==> src/rtl/cpu_pkg.sv <==
// Shared CPU definitions: arbiter state encoding and SRAM geometry.
package cpu_pkg;

  typedef enum logic [1:0] {
    ST_IDLE    = 2'd0,
    ST_FETCH   = 2'd1,
    ST_DATA_RD = 2'd2,
    ST_DATA_WR = 2'd3
  } arb_state_t;

  localparam int IMEM_WORDS   = 256;
  localparam int ARB_STREAK_W = 4;

endpackage

==> src/rtl/imem_port_arbiter_if.sv <==
// Requester-side bundle of the SRAM port arbiter: fetch and load/store channels.
interface imem_port_arbiter_if #(parameter int ADDR_W = 10) ();
  // Handshake: a requester holds req and its fields stable until the cycle its gnt is high;
  // read data returns with rvalid exactly one cycle after that grant; rdata is valid only with rvalid.
  logic              fetch_req;
  logic [ADDR_W-1:0] fetch_addr;
  logic              fetch_gnt;
  logic              fetch_stall;
  logic              fetch_rvalid;
  logic [31:0]       fetch_rdata;

  logic              data_req;
  logic              data_we;
  logic [ADDR_W-1:0] data_addr;
  logic [31:0]       data_wdata;
  logic [3:0]        data_be;
  logic              data_gnt;
  logic              data_rvalid;
  logic [31:0]       data_rdata;

  modport master (
    output fetch_req, fetch_addr, data_req, data_we, data_addr, data_wdata, data_be,
    input  fetch_gnt, fetch_stall, fetch_rvalid, fetch_rdata, data_gnt, data_rvalid, data_rdata
  );

  modport slave (
    input  fetch_req, fetch_addr, data_req, data_we, data_addr, data_wdata, data_be,
    output fetch_gnt, fetch_stall, fetch_rvalid, fetch_rdata, data_gnt, data_rvalid, data_rdata
  );
endinterface

==> src/rtl/arb_streak_counter.sv <==
// Saturating count of consecutive data grants taken while fetch was waiting.
module arb_streak_counter
  import cpu_pkg::*;
#(
  parameter int MAX = 3
) (
  input  logic                    clk,
  input  logic                    rst_n,
  input  logic                    inc,
  input  logic                    clr,
  output logic [ARB_STREAK_W-1:0] count,
  output logic                    at_max
);

  localparam logic [ARB_STREAK_W-1:0] MAX_V = ARB_STREAK_W'(MAX);

  assign at_max = (count == MAX_V);

  always_ff @(posedge clk or negedge rst_n) begin
    if (!rst_n) begin
      count <= '0;
    end else if (clr) begin
      count <= '0;
    end else if (inc && !at_max) begin
      count <= count + 1'b1;
    end
  end

endmodule

==> src/rtl/imem_port_arbiter.sv <==
// Single-port SRAM arbiter between fetch and load/store; the fetch-starvation
// limiter is built only when IMEM_ARB_STARVE_GUARD_EN is defined.
module imem_port_arbiter
  import cpu_pkg::*;
#(
  parameter int ADDR_W          = 10,
  parameter int MAX_DATA_STREAK = 3
) (
  input  logic                    clk,
  input  logic                    rst_n,
  imem_port_arbiter_if.slave      bus,
  output logic                    mem_en,
  output logic [3:0]              mem_we,
  output logic [ADDR_W-3:0]       mem_addr,
  output logic [31:0]             mem_wdata,
  input  logic [31:0]             mem_rdata,
  output arb_state_t              state,
  output logic [ARB_STREAK_W-1:0] streak
);

  if (MAX_DATA_STREAK < 1 || MAX_DATA_STREAK > 15) begin : g_bad_streak
    $error("MAX_DATA_STREAK must be within 1..15");
  end

  arb_state_t next_state;
  logic       fetch_win;
  logic       data_win;
  logic       at_max;
  logic       unused_addr_lsbs;

  assign unused_addr_lsbs = ^{bus.fetch_addr[1:0], bus.data_addr[1:0]};

`ifdef IMEM_ARB_STARVE_GUARD_EN
  arb_streak_counter #(.MAX(MAX_DATA_STREAK)) u_streak (
    .clk    (clk),
    .rst_n  (rst_n),
    .inc    (bus.data_gnt & bus.fetch_req),
    .clr    (bus.fetch_gnt | ~bus.fetch_req),
    .count  (streak),
    .at_max (at_max)
  );
`else
  assign at_max = 1'b0;
  assign streak = '0;
`endif

  // Data wins a conflict unless fetch has already waited through a full streak.
  always_comb begin
    fetch_win = 1'b0;
    data_win  = 1'b0;
    if (bus.data_req && !(bus.fetch_req && at_max)) begin
      data_win = 1'b1;
    end else if (bus.fetch_req) begin
      fetch_win = 1'b1;
    end
  end

  // Grants are forced low throughout reset so nothing reaches the SRAM.
  assign bus.fetch_gnt   = fetch_win & rst_n;
  assign bus.data_gnt    = data_win & rst_n;
  assign bus.fetch_stall = bus.fetch_req & ~bus.fetch_gnt;

  assign mem_en    = bus.fetch_gnt | bus.data_gnt;
  assign mem_we    = (bus.data_gnt && bus.data_we) ? bus.data_be : 4'b0000;
  assign mem_addr  = bus.data_gnt ? bus.data_addr[ADDR_W-1:2] : bus.fetch_addr[ADDR_W-1:2];
  assign mem_wdata = bus.data_wdata;

  always_comb begin
    next_state = ST_IDLE;
    if (bus.data_gnt) begin
      next_state = bus.data_we ? ST_DATA_WR : ST_DATA_RD;
    end else if (bus.fetch_gnt) begin
      next_state = ST_FETCH;
    end
  end

  always_ff @(posedge clk or negedge rst_n) begin
    if (!rst_n) begin
      state <= ST_IDLE;
    end else begin
      state <= next_state;
    end
  end

  assign bus.fetch_rvalid = (state == ST_FETCH);
  assign bus.data_rvalid  = (state == ST_DATA_RD);
  assign bus.fetch_rdata  = mem_rdata;
  assign bus.data_rdata   = mem_rdata;

endmodule

==> src/flat_wrapper.sv <==
// flat-port wrapper written by rule: the top's interface ports become plain ports
module imem_port_arbiter_flat import cpu_pkg::*;
#(
  parameter int ADDR_W          = 10,
  parameter int MAX_DATA_STREAK = 3
)
  (clk, rst_n, mem_en, mem_we, mem_addr, mem_wdata, mem_rdata, state, streak, bus_fetch_req, bus_fetch_addr, bus_data_req, bus_data_we, bus_data_addr, bus_data_wdata, bus_data_be, bus_fetch_gnt, bus_fetch_stall, bus_fetch_rvalid, bus_fetch_rdata, bus_data_gnt, bus_data_rvalid, bus_data_rdata);
  imem_port_arbiter_if #(.ADDR_W(ADDR_W)) bus_i ();
  input  logic clk;
  input  logic rst_n;
  output logic mem_en;
  output logic [3:0] mem_we;
  output logic [ADDR_W-3:0] mem_addr;
  output logic [31:0] mem_wdata;
  input  logic [31:0] mem_rdata;
  output arb_state_t state;
  output logic [ARB_STREAK_W-1:0] streak;
  input wire logic [$bits(bus_i.fetch_req)-1:0] bus_fetch_req;
  input wire logic [$bits(bus_i.fetch_addr)-1:0] bus_fetch_addr;
  input wire logic [$bits(bus_i.data_req)-1:0] bus_data_req;
  input wire logic [$bits(bus_i.data_we)-1:0] bus_data_we;
  input wire logic [$bits(bus_i.data_addr)-1:0] bus_data_addr;
  input wire logic [$bits(bus_i.data_wdata)-1:0] bus_data_wdata;
  input wire logic [$bits(bus_i.data_be)-1:0] bus_data_be;
  output wire logic [$bits(bus_i.fetch_gnt)-1:0] bus_fetch_gnt;
  output wire logic [$bits(bus_i.fetch_stall)-1:0] bus_fetch_stall;
  output wire logic [$bits(bus_i.fetch_rvalid)-1:0] bus_fetch_rvalid;
  output wire logic [$bits(bus_i.fetch_rdata)-1:0] bus_fetch_rdata;
  output wire logic [$bits(bus_i.data_gnt)-1:0] bus_data_gnt;
  output wire logic [$bits(bus_i.data_rvalid)-1:0] bus_data_rvalid;
  output wire logic [$bits(bus_i.data_rdata)-1:0] bus_data_rdata;
  assign bus_i.fetch_req = bus_fetch_req;
  assign bus_i.fetch_addr = bus_fetch_addr;
  assign bus_i.data_req = bus_data_req;
  assign bus_i.data_we = bus_data_we;
  assign bus_i.data_addr = bus_data_addr;
  assign bus_i.data_wdata = bus_data_wdata;
  assign bus_i.data_be = bus_data_be;
  assign bus_fetch_gnt = bus_i.fetch_gnt;
  assign bus_fetch_stall = bus_i.fetch_stall;
  assign bus_fetch_rvalid = bus_i.fetch_rvalid;
  assign bus_fetch_rdata = bus_i.fetch_rdata;
  assign bus_data_gnt = bus_i.data_gnt;
  assign bus_data_rvalid = bus_i.data_rvalid;
  assign bus_data_rdata = bus_i.data_rdata;
  imem_port_arbiter #(.ADDR_W(ADDR_W), .MAX_DATA_STREAK(MAX_DATA_STREAK)) u_core (.clk(clk), .rst_n(rst_n), .bus(bus_i), .mem_en(mem_en), .mem_we(mem_we), .mem_addr(mem_addr), .mem_wdata(mem_wdata), .mem_rdata(mem_rdata), .state(state), .streak(streak));
endmodule
==> config.mk <==
export PLATFORM = asap7
export DESIGN_NAME = imem_port_arbiter_flat
export DESIGN_NICKNAME = d
export VERILOG_FILES = /design/src/rtl/cpu_pkg.sv /design/src/rtl/imem_port_arbiter_if.sv /design/src/rtl/arb_streak_counter.sv /design/src/rtl/imem_port_arbiter.sv /design/src/flat_wrapper.sv
export SDC_FILE = /design/constraint.sdc
export NUM_CORES = 1
export LEC_CHECK = 0
export ABC_AREA = 1
export BUFFER_PORTS_ARGS = -buffer_cell BUFx4_ASAP7_75t_R
export CELL_PAD_IN_SITES_DETAIL_PLACEMENT = 0
export CELL_PAD_IN_SITES_GLOBAL_PLACEMENT = 1
export CORE_ASPECT_RATIO = 0.6
export CORE_MARGIN = 1
export CORE_UTILIZATION = 16
export CORNER = TC
export DETAILED_ROUTE_END_ITERATION = 8
export HOLD_SLACK_MARGIN = 5.0
export PLACE_DENSITY = 0.86
export RECOVER_POWER = 100
export SYNTH_ARGS = -nofsm -noshare
export SYNTH_HDL_FRONTEND = slang
export SYNTH_SLANG_ARGS = --single-unit
==> constraint.sdc <==
# times in ps, capacitances in fF
create_clock -name clk -period 150 [get_ports clk]
set_input_delay 0 -clock clk [delete_from_list [all_inputs] [get_ports clk]]
set_output_delay 0 -clock clk [all_outputs]
set_load 5 [all_outputs]
# Yosys cells after proc, flatten, opt, wreduce, memory -nomap -nowiden
# Index checks and enable logic that the tools add are counted.
# word_totals
reg_bits,2
inputBits,93
output_inout_bits,120
elab_cells,17
# op_classes
eq_ne,2
n_mux,8
bitwise,5
n_reduce_logical,1
# ops
cell,n
2-to-1 mux 8 bit,1
2-to-1 mux 1 bit,5
2-to-1 mux 4 bit,1
AND 1 bit,3
== test 2 x 1 -> 1 bit (second input constant),1
== test 2 bit (second input constant),1
2-to-1 mux 2 bit,1
logical AND 1 bit,1
NOT 1 bit,1
OR 1 bit,1

# Depth between registers and ports, before layout
# Gate-level depths: netlist (run 1).
# logic_depth
ltp_word,5
mapped_depth,4
ltp_nobuf,3

# Least setup slack after synthesis (run 1)
# Ideal clock, no wire load.
# synth_path
path_type,register to output
start,register u_core.state[0]
end,output bus_data_rvalid
arrival_time_ps,132.9
required_ps,150.0
setup_slack_ps,17.1
path_stages_with_launch,3
path_buffers,0
path_cell_list,DFFASRHQNx1 -> INVx1 -> NOR2x1
# synth_between
elab_chain_len,1
# synth_rtl
item,line,text
start: declaration,imem_port_arbiter.sv:17,"output arb_state_t state,"
start signal: assignment,imem_port_arbiter.sv:81,state <= next_state;
== test 2 bit,imem_port_arbiter.sv:86,assign bus.data_rvalid = (state == ST_DATA_RD);
end: declaration,flat_wrapper.sv:30,output wire logic [$bits(bus_i.data_rvalid)-1:0] bus_data_rvalid;
# Every way passes these cells.

# Worst setup path after layout (run 1)
# Ends and elaborated chain as after synthesis.

==> summary.md, run 1 <==
| Metric | Value |
|---|---|
| Slew Limit Fails | `0` |
| Rows | `25` |
| Placed insts | `147` |
| Status | `complete, but fails checks` |
| Worst hold path depth | `4` |
| Tmin final | `around 160 ps` |
| Routed wire length per instance | `about 2.2 µm` |
| Global routing usage on M2 | `6.41%` |
| RSZ-0062 raised after global routing | `true` |
| Final wirelength | `between 400 and 500 µm` |
| Die Span X | `13.7 µm` |
| Global routing's busiest layer | `M2` |
| Failing checks | `negative setup slack` |
| Final setup viols | `4` |
| Final ANT Viol Nets | `0` |
| LEAKAGE | `14.8 nW` |
| Overall Power | `0.249 mW` |
| Hold WC Path Type | `input port to register` |
| Measured slew at the worst slew-check pin | `54.1 ps` |
| Overflow after GRT | `0` |
| PwrDens | `14400 nW/µm²` |
| Clk root buf | `BUFx4` |
| Post-synthesis cell type count | `12` |
| H-tree Lvls | `1` |
| DRC | `0` |
| Synth top area cells | `BUFx2 (56%), NAND3x1 (12%), NAND2x1 (11%)` |
| Kind of critical path | `register to primary output` |
| Area share of the largest cell type after synthesis | `55.6%` |
| Initial DRC Count | `9` |
| Mapped Avg Cell Area | `0.0875 µm²` |
| Clock buffer depth | `2` |
| Number of diodes | `0` |
| Final hold slack | `14.4 ps` |
| Die area | `123 µm²` |
| FF+latch count, synth | `2` |
| GRT Overall Usage | `4.29%` |
| Final Util | `21.9%` |
| Peak VDD IR | `approximately 1900 µV` |
| CP Max Fanout | `2` |
| Synth Instances | `150` |
| Syn. warnings | `1` |
| Placed inst area | `approximately 12 µm²` |
| M4 Use GR | `4.49%` |
| Achievable Freq | `about 6300 MHz` |
| Largest net degree at the start of global routing | `16` |
| Initial core utilization | `16.7%` |
| Ratio of cells with drive above 1 in the final layout | `75.4%` |
| Vias in the first global route | `1418` |
| Core area | `78.7 µm²` |
| Fillers | `368` |
| Placer congestion estimate | `0.513` |
| Critical Path RT | `150 ps` |
| Post-DP HPWL | `252 µm` |
| Port buffer count | `44` |
| Final std cells w/o fill | `approximately 220` |
| DIE HEIGHT | `9.02 µm` |
| Arrival @ worst endpoint | `158 ps` |
| Sequential share of the synthesized area | `5.78%` |
| Worst Setup Slack, final | `-8.35 ps` |
| # clock sinks | `2` |
| Worst-path clk slew | `9 ps` |
| Synth area leader | `BUFx2` |
| Final Hold Violating Endpoints | `0` |
| Syn Std Cell Area | `13.1 µm²` |
| Max reg flops | `2` |
| TritonCTS clock tree | `built` |
| Post-DR vias/cell | `5.46` |
| CP endpoint kind | `primary output` |
| Final Cell Area | `17.2 µm²` |
| Final Cycle Share | `106%` |
| Via count | `1206` |
| Relative max-transition margin | `83.1%` |
| Worst setup startpoint | `u_core.state[0]$_DFF_PN0_` |
| Max Cap Viol | `0` |
| Io pins | `213` |
| First-pass DRT Iterations | `2` |
| Final net count | `266` |
| M3 global-route usage | `5.82%` |
| Origin of the worst min-delay path | `bus_data_we` |
| Number of buffers created by CTS | `3` |
| Area grow syn2layout | `31.2%` |
| Largest reg by FF count | `u_core.state` |
| Global-route wire length before repair | `roughly 660 µm` |
| Worst Setup Start Kind | `register` |
| Largest regs | `u_core.state (2)` |
==> routing by layer <==
| layer | routed length (µm) | vias up | share of wire [%] |
|---|---|---|---|
| M3 | 146 | 195 | 30 |
| M2 | 130 | 445 | 27 |
| M5 | 110 | 0 | 23 |
| M4 | 93 | 171 | 19 |
| M7 | 0 | - | 0 |
| M6 | 0 | 0 | 0 |
| M1 | - | 395 | - |
==> report_power, final <==
part           total, mW  leakage [nW]  switching [mW]  internal (mW)
Combinational      0.192          14.1           0.128         0.0641
Sequential        0.0128         0.322        0.000705         0.0121
Clock             0.0438         0.358         0.00845         0.0353
Total              0.249          14.8           0.137          0.112
==> cells in the mapped netlist (all sizes together) <==
library cell and instances:
BUF 104, NAND2 18, NAND3 10, INV 6
AND4 4, DFFASRHQN 2, NOR2 2, OA21 2
TIEHI 1, TIELO 1
==> final timing paths <==
check / end / slack [ps]
setup / recovery: bus_data_rvalid / -8
hold / removal: u_core.state[0]$_DFF_PN0_ / 14
max in group asynchronous: u_core.state[0]$_DFF_PN0_ / 95
min in group asynchronous: u_core.state[1]$_DFF_PN0_ / 28
==> placed cells by master, fill, tap and decap left out <==
cell          n
BUFx4f        1
BUFx2        71
DFFASRHQNx1   2
AND4x2        4
OA21x2        2
NAND3x1      10
NAND2x1      17
TIEHIx1       2
TIELOx1       4
BUFx4        43
INVx2         1
BUFx3         3
NOR2x1        2
INVx1         5
BUFx6f        2
NAND2x2       2
==> final cells by class <==
cell class | instances | area, µm² | area share [%]
Multi-Input combinational cell | 37 | 4.23 | 24.6
Timing Repair Buffer | 117 | 9.93 | 57.7
Sequential cell | 2 | 0.758 | 4.40
Inverter | 6 | 0.277 | 1.61
Tap cell | 50 | 1.46 | 8.47
Tie cell | 6 | 0.262 | 1.52
Clock buffer | 3 | 0.306 | 1.78
==> per-stage QoR <==
step           setup WS, ps  setup TNS [ps]
2_1_floorplan          17.1               0
3_3_place_gp           5.31               0
3_5_place_dp           2.83               0
4_1_cts               -9.12           -22.5
5_1_grt               -13.3           -77.8
6_report              -8.35           -18.1
==> kinds of logic (layout without fill, tap and decap cells) <==
logic type             Yosys count  after routing  synth area share, %
buffers and inverters          110            126                 62.0
AND/OR/NAND/NOR                 34             35                 30.0
other                            2              6                0.667
AO/OA/AOI/OAI                    2              2                 1.56
flip-flops                       2              2                 5.78
==> what timing repair did <==
item / CTS / global route
pin swaps: 0 / 1
gates resized for setup: 6 / 5
hold endpoints to repair: 99 / 3
setup endpoints to repair: 4 / 8
setup buffers: 1 / 0
hold buffers: 67 / 2
cloned: 0 / 1
==> critical path: stages, from the launching register on <==
cell and delay, ps:
DFFASRHQNx1 65, INVx2 16, NOR2x1 13, BUFx6f 21
Note: power is estimated with default switching activity, not from simulation.
==> run 2: changes to the inputs <==
Settings changed: PLACE_DENSITY 0.86 to unset, PLACE_DENSITY_LB_ADDON set to 0.05, SETUP_SLACK_MARGIN set to 10.0.
==> run 2 against run 1 <==
  * The run still ends with negative setup slack unresolved
  * First-iteration DRC count is 44% lower
  * Power is 0.54% lower
  * Cell count is 0.90% lower
  * Global-route usage is 0.15 points lower
  * Clock-buffer cell count stayed put
  * Wire length is 8.7% lower
  * Worst setup slack worse by 2.6 ps
  * Clock power hardly changed
  * Combinational power hardly changed
  * Critical path type unchanged
  * Critical endpoint unchanged
  * Largest power group unchanged
  * Highest routed layer unchanged
==> summary.md, run 2 (synthesis gave the netlist of run 1 again) <==
| Metric | Value |
|---|---|
| Clock buffer depth | `2` |
| Kind of critical path | `register to primary output` |
| Clk root buf | `BUFx4` |
| Initial core utilization | `16.7%` |
| Final wirelength | `439 µm` |
| TritonCTS clock tree | `built` |
| RSZ-0062 raised after global routing | `true` |
| Ratio of cells with drive above 1 in the final layout | `75.1%` |
| First-pass DRT Iterations | `2` |
| Final setup viols | `4` |
| Via count | `1154` |
| Measured slew at the worst slew-check pin | `101 ps` |
| Critical Path RT | `roughly 150 ps` |
| Die Span X | `between 10 and 15 µm` |
| Overall Power | `approximately 0.25 mW` |
| Placed inst area | `~12 µm²` |
| Arrival @ worst endpoint | `about 160 ps` |
| Origin of the worst min-delay path | `bus_data_we` |
| Hold endpoint | `u_core.state[0]$_DFF_PN0_` |
| Post-DP HPWL | `between 200 and 250 µm` |
| DRC | `0` |
| Relative max-transition margin | `68.3%` |
| Largest net degree at the start of global routing | `14` |
| Final Cycle Share | `107%` |
| CP max stage delay | `60 ps` |
| Final Cell Area | `17.2 µm²` |
| Final ANT Viol Nets | `0` |
| Final Util | `21.9%` |
| Routed wire length per instance | `2.00 µm` |
| # clock sinks | `2` |
| CP max stage cell | `DFFASRHQNx1` |
| DIE HEIGHT | `9.02 µm` |
| Peak VDD IR | `1380 µV` |
| Final hold slack | `between 10 and 15 ps` |
| Final net count | `between 200 and 300` |
| Max Cap Viol | `0` |
| LEAKAGE | `15.0 nW` |
| H-tree Lvls | `1` |
| Failing checks | `negative setup slack` |
| Number of buffers created by CTS | `3` |
| Largest reg by FF count | `u_core.state` |
| Crit-path cells | `BUFx3, NOR2x1, BUFx6f` |
| Hold WC Path Type | `input port to register` |
| Slew Limit Fails | `0` |
| Worst-path clk slew | `9 ps` |
| Worst Setup Start Kind | `register` |
| Worst Setup Slack, final | `-10.9 ps` |
| Most frequent cells in the layout | `BUFx2 (69), BUFx4 (44), NAND2x1 (17)` |
| Rows | `25` |
| Overflow after GRT | `0` |
| Worst hold path depth | `4` |
| Placer congestion estimate | `roughly 0.52` |
| Setup TNS | `-25.8 ps` |
| Status | `complete, but fails checks` |
| Achievable Freq | `approximately 6200 MHz` |
| Worst setup startpoint | `u_core.state[1]$_DFF_PN0_` |
| Tmin final | `between 150 and 200 ps` |
| Crit path max-delay family | `flip-flops` |
| Global-route wire length before repair | `623 µm` |
| Die area | `123 µm²` |
| Port buffer count | `44` |
| Post-DR vias/cell | `5.27` |
| CP endpoint kind | `primary output` |
| Max reg flops | `2` |
| Number of diodes | `0` |
| Vias in the first global route | `1381` |
| CP Max Fanout | `2` |
| PwrDens | `approximately 14000 nW/µm²` |
| Largest regs | `u_core.state (2)` |
| Io pins | `213` |
| Area grow syn2layout | `31.1%` |
| GRT Overall Usage | `4.14%` |
| Final Hold Violating Endpoints | `0` |
| Worst path bufs/invs | `2` |
| Most common cell after layout, fill and taps aside | `BUFx2` |
| Initial DRC Count | `5` |
| Core area | `78.7 µm²` |
run 2: cell count changes in the layout (fill, tap and decap cells not counted), sizes merged:
cell   change
NAND2      -1
BUF        -1
run 2: area by class of cell:
cell class                 count  area [µm²]
multi-input combinational     36        4.08
sequential                     2       0.758
inverter                       6       0.277
tap                           50        1.46
fill                         373        61.5
timing repair buffer         116        10.1
clock buffer                   3       0.306
tie                            6       0.262
run 2: report_power, final:
group          switching [mW]  internal (mW)  total, mW
registers            0.000802         0.0121     0.0129
clock network         0.00819         0.0353     0.0435
logic                   0.126         0.0651      0.191
total                   0.135          0.113      0.247
run 2: metal layers:
metal  global-route usage, %  wire, µm  vias to the layer above
M1                         -         -                      390
M7                         0         0                        -
M4                      4.33        83                      125
M2                      7.77       147                      442
M5                      3.88        75                        0
M3                      5.11       132                      197
M6                         0         0                        0
run 2: timing repair:
item	CTS	global route
setup buffers	1	0
pin swaps	0	0
hold endpoints to repair	99	0
hold buffers	68	0
gates resized for setup	6	4
endpoints found under the setup margin	4	16
run 2: worst max path at each step:
stage,to,slack (ps),cells past startpoint
final,bus_data_rvalid,-11,3
after global routing,bus_data_rvalid,-17,3
after CTS,bus_data_rvalid,-12,3
after detailed placement,mem_addr[7],18,5
after global placement,mem_addr[7],18,5
after floorplan,bus_data_rvalid,17,2
run 2: per-stage QoR:
| stage | worst slack (ps) | std cells |
|---|---|---|
| detailed placement | 18.0 | 147 |
| global placement | 18.0 | 147 |
| CTS | -11.9 | 219 |
| floorplan | 17.1 | 154 |
| global route | -17.1 | 219 |
| finish | -10.9 | 219 |
==> run 3: changes to the inputs <==
--- a/config.mk
+++ b/config.mk
@@ -8,3 +8,3 @@
 export ABC_AREA = 1
-export BUFFER_PORTS_ARGS = -buffer_cell BUFx4_ASAP7_75t_R
+export BUFFER_PORTS_ARGS = -buffer_cell BUFx2_ASAP7_75t_R
 export CELL_PAD_IN_SITES_DETAIL_PLACEMENT = 0
@@ -22,2 +22,4 @@
 export SYNTH_HDL_FRONTEND = slang
+export SYNTH_HIERARCHICAL = 1
+export SYNTH_MINIMUM_KEEP_SIZE = 0
 export SYNTH_SLANG_ARGS = --single-unit
==> constraint.sdc (replaced) <==
# times in ps, capacitances in fF
create_clock -name clk -period 150 [get_ports clk]
set_input_delay 15 -clock clk [delete_from_list [all_inputs] [get_ports clk]]
set_output_delay 15 -clock clk [all_outputs]
set_load 5 [all_outputs]
==> run 3 against run 2 <==
  * Design area is 29% lower
  * The flow still finishes with violations (negative setup slack)
  * Critical path type unchanged
  * First-iteration DRC count stayed put
  * Flip-flop and latch count stayed put
  * Worst hold slack worse by 7.6 ps
  * Via count is 27% lower
  * Synthesized cell count stayed put
  * Combinational power is 56% lower
  * Critical endpoint is now bus_fetch_rvalid
  * Clock power hardly changed
  * Largest power group unchanged
==> summary.md, run 3 <==
| Metric | Value |
|---|---|
| Failing checks | `negative setup slack` |
| Clock buffer depth | `2` |
| Top FF cell, synth | `DFFASRHQNx1` |
| Synth top area cells | `BUFx2 (55%), NAND3x1 (12%), NAND2x1 (11%)` |
| Global-route wire length before repair | `421 µm` |
| Syn. warnings | `33` |
| Vias in the first global route | `768` |
| Max reg flops | `2` |
| GRT Overall Usage | `2.85%` |
| Worst setup startpoint | `u_core/state[0]$_DFF_PN0_` |
| Kind of critical path | `register to primary output` |
| Ys async rst share | `100%` |
| Relative max-transition margin | `85.1%` |
| Core area | `78.7 µm²` |
| Mapped Avg Cell Area | `around 0.088 µm²` |
| Synth top cells by count | `BUFx2 (100), NAND2x1 (17), NAND3x1 (10), INVx1 (6), AND4x2 (4)` |
| Overflow after GRT | `0` |
| LEAKAGE | `9.61 nW` |
| Clk root buf | `BUFx4` |
| H-tree Lvls | `1` |
| CP endpoint kind | `primary output` |
| Area share of fa/ha/maj cells after synthesis | `0%` |
| Rows | `25` |
| Final wirelength | `295 µm` |
| CP Max Fanout | `2` |
| DIE HEIGHT | `approximately 9.0 µm` |
| Top-count cell post-synth | `BUFx2` |
| Most common cell after layout, fill and taps aside | `BUFx2` |
| Post-synthesis cell type count | `13` |
| Syn Std Cell Area | `13.2 µm²` |
| Largest regs | `u_core/state (2)` |
| Number of diodes | `0` |
| Initial core utilization | `16.7%` |
| Peak VDD IR | `1970 µV` |
| Combinational Power Share | `59.5%` |
| Sw Share | `~40%` |
| Final setup viols | `4` |
| Most frequent cells in the layout | `BUFx2 (33), BUFx3 (19), NAND2x1 (18)` |
| Setup TNS | `-90.5 ps` |
| Final Util | `~15%` |
| TritonCTS clock tree | `built` |
| Final hold slack | `6.22 ps` |
| Largest net degree at the start of global routing | `8` |
| Origin of the worst min-delay path | `bus_fetch_req` |
| RSZ-0062 raised after global routing | `true` |
| Worst Setup Slack, final | `-30.6 ps` |
| Largest reg by FF count | `u_core/state` |
| Synth area leader | `BUFx2` |
| Measured slew at the worst slew-check pin | `47.5 ps` |
| Die area | `124 µm²` |
| Slew Limit Fails | `0` |
| Post-synthesis xor/xnor area fraction | `0%` |
| Routed wire length per instance | `1.83 µm` |
| Synth Instances | `150` |
| Via count | `838` |
| Placer congestion estimate | `0.527` |
| Final Hold Violating Endpoints | `0` |
| Simple-gate share of the synthesized area | `29.4%` |
| Hold WC Path Type | `input port to register` |
| Post-synthesis compound-gate area fraction | `1.55%` |
| Worst Setup Start Kind | `register` |
| Area grow syn2layout | `-7.74%` |
| Status | `complete, but fails checks` |
| Achievable Freq | `5540 MHz` |
| Max Cap Viol | `0` |
| Tmin final | `181 ps` |
| Post-DP HPWL | `228 µm` |
| DRC | `0` |
| Post-DR vias/cell | `5.20` |
| Final Cycle Share | `120%` |
| Critical Path RT | `135 ps` |
| Largest family of logic cells by synthesized area | `buffers and inverters` |
| First-pass DRT Iterations | `2` |
| Final ANT Viol Nets | `0` |
| Worst-path clk slew | `9 ps` |
| Sequential share of the synthesized area | `5.75%` |
| Number of buffers created by CTS | `3` |
| Die Span X | `13.7 µm` |
| PwrDens | `11500 nW/µm²` |
| P_sw | `0.0568 mW` |
| Final net count | `a little over 200` |
| Overall Power | `about 0.14 mW` |
| DP Worst Slack | `-2.84 ps` |
| Initial DRC Count | `5` |
| Arrival @ worst endpoint | `around 170 ps` |
| FF+latch count, synth | `2` |
| Reg power frac | `9.2%` |
| Ratio of cells with drive above 1 in the final layout | `a little under two thirds` |
| # clock sinks | `2` |
| Area share of the largest cell type after synthesis | `55.3%` |
| Io pins | `213` |
| Clk network pwr share | `31.2%` |
| Int Power | `0.0830 mW` |
| Port buffer count | `44` |
-- run 3: critical path, stage by stage, from the launching register on --
cell and delay [ps]:
DFFASRHQNx1 64, BUFx3 27, NOR2x2 11, BUFx6f 19
-- run 3: through the flow --
| step | std cells | area, µm² |
|---|---|---|
| 6_report | 161 | 12.2 |
| 5_1_grt | 161 | 12.2 |
| 2_1_floorplan | 154 | 13.5 |
| 3_5_place_dp | 149 | 10.8 |
| 3_3_place_gp | 149 | 10.8 |
| 4_1_cts | 160 | 12.4 |
-- run 3: layout make-up --
| cell class | instances | area (µm²) |
|---|---|---|
| Fill cell | 362 | 66.6 |
| Timing Repair Buffer | 57 | 4.80 |
| Multi-Input combinational cell | 37 | 4.29 |
| Tap cell | 50 | 1.46 |
| Sequential cell | 2 | 0.758 |
| Clock buffer | 3 | 0.306 |
| Inverter | 6 | 0.292 |
| Tie cell | 6 | 0.262 |
-- run 3: logic make-up after synthesis --
| logic type | Yosys count |
|---|---|
| AND/OR/NAND/NOR | 34 |
| AO/OA/AOI/OAI | 2 |
| buffers and inverters | 110 |
| other | 2 |
| flip-flops | 2 |
-- run 3: final timing paths --
| kind | to | cells past startpoint |
|---|---|---|
| min in group asynchronous | u_core/state[1]$_DFF_PN0_ | 3 |
| max in group asynchronous | u_core/state[0]$_DFF_PN0_ | 3 |
| max | bus_fetch_rvalid | 3 |
| min | u_core/state[0]$_DFF_PN0_ | 3 |
-- run 3: power groups by stage --
stage	sequential, mW	combinational [mW]	clock [mW]
after floorplan	0.0135	0.163	0
after global placement	0.0136	0.0747	0
after detailed placement	0.0136	0.0741	0
after CTS	0.0131	0.0860	0.0440
after global routing	0.0129	0.0871	0.0458
final	0.0129	0.0832	0.0437
-- run 3: routing by layer --
metal  global-route usage [%]  wire [µm]  vias to the layer above
M7                          0          0                        -
M6                      0.869          4                        0
M5                       1.75         35                       28
M4                       2.56         54                      135
M3                       3.79         85                       74
M2                       5.67        114                      326
M1                          -          -                      275
-- run 3: repair_timing --
item | in CTS | in global routing
resized for setup | 32 | 3
hold endpoints to repair | 3 | 0
cloned | 3 | 0
setup endpoints to repair | 19 | 6
setup buffers | 2 | 1
pin swaps | 1 | 1
hold buffers | 3 | 0
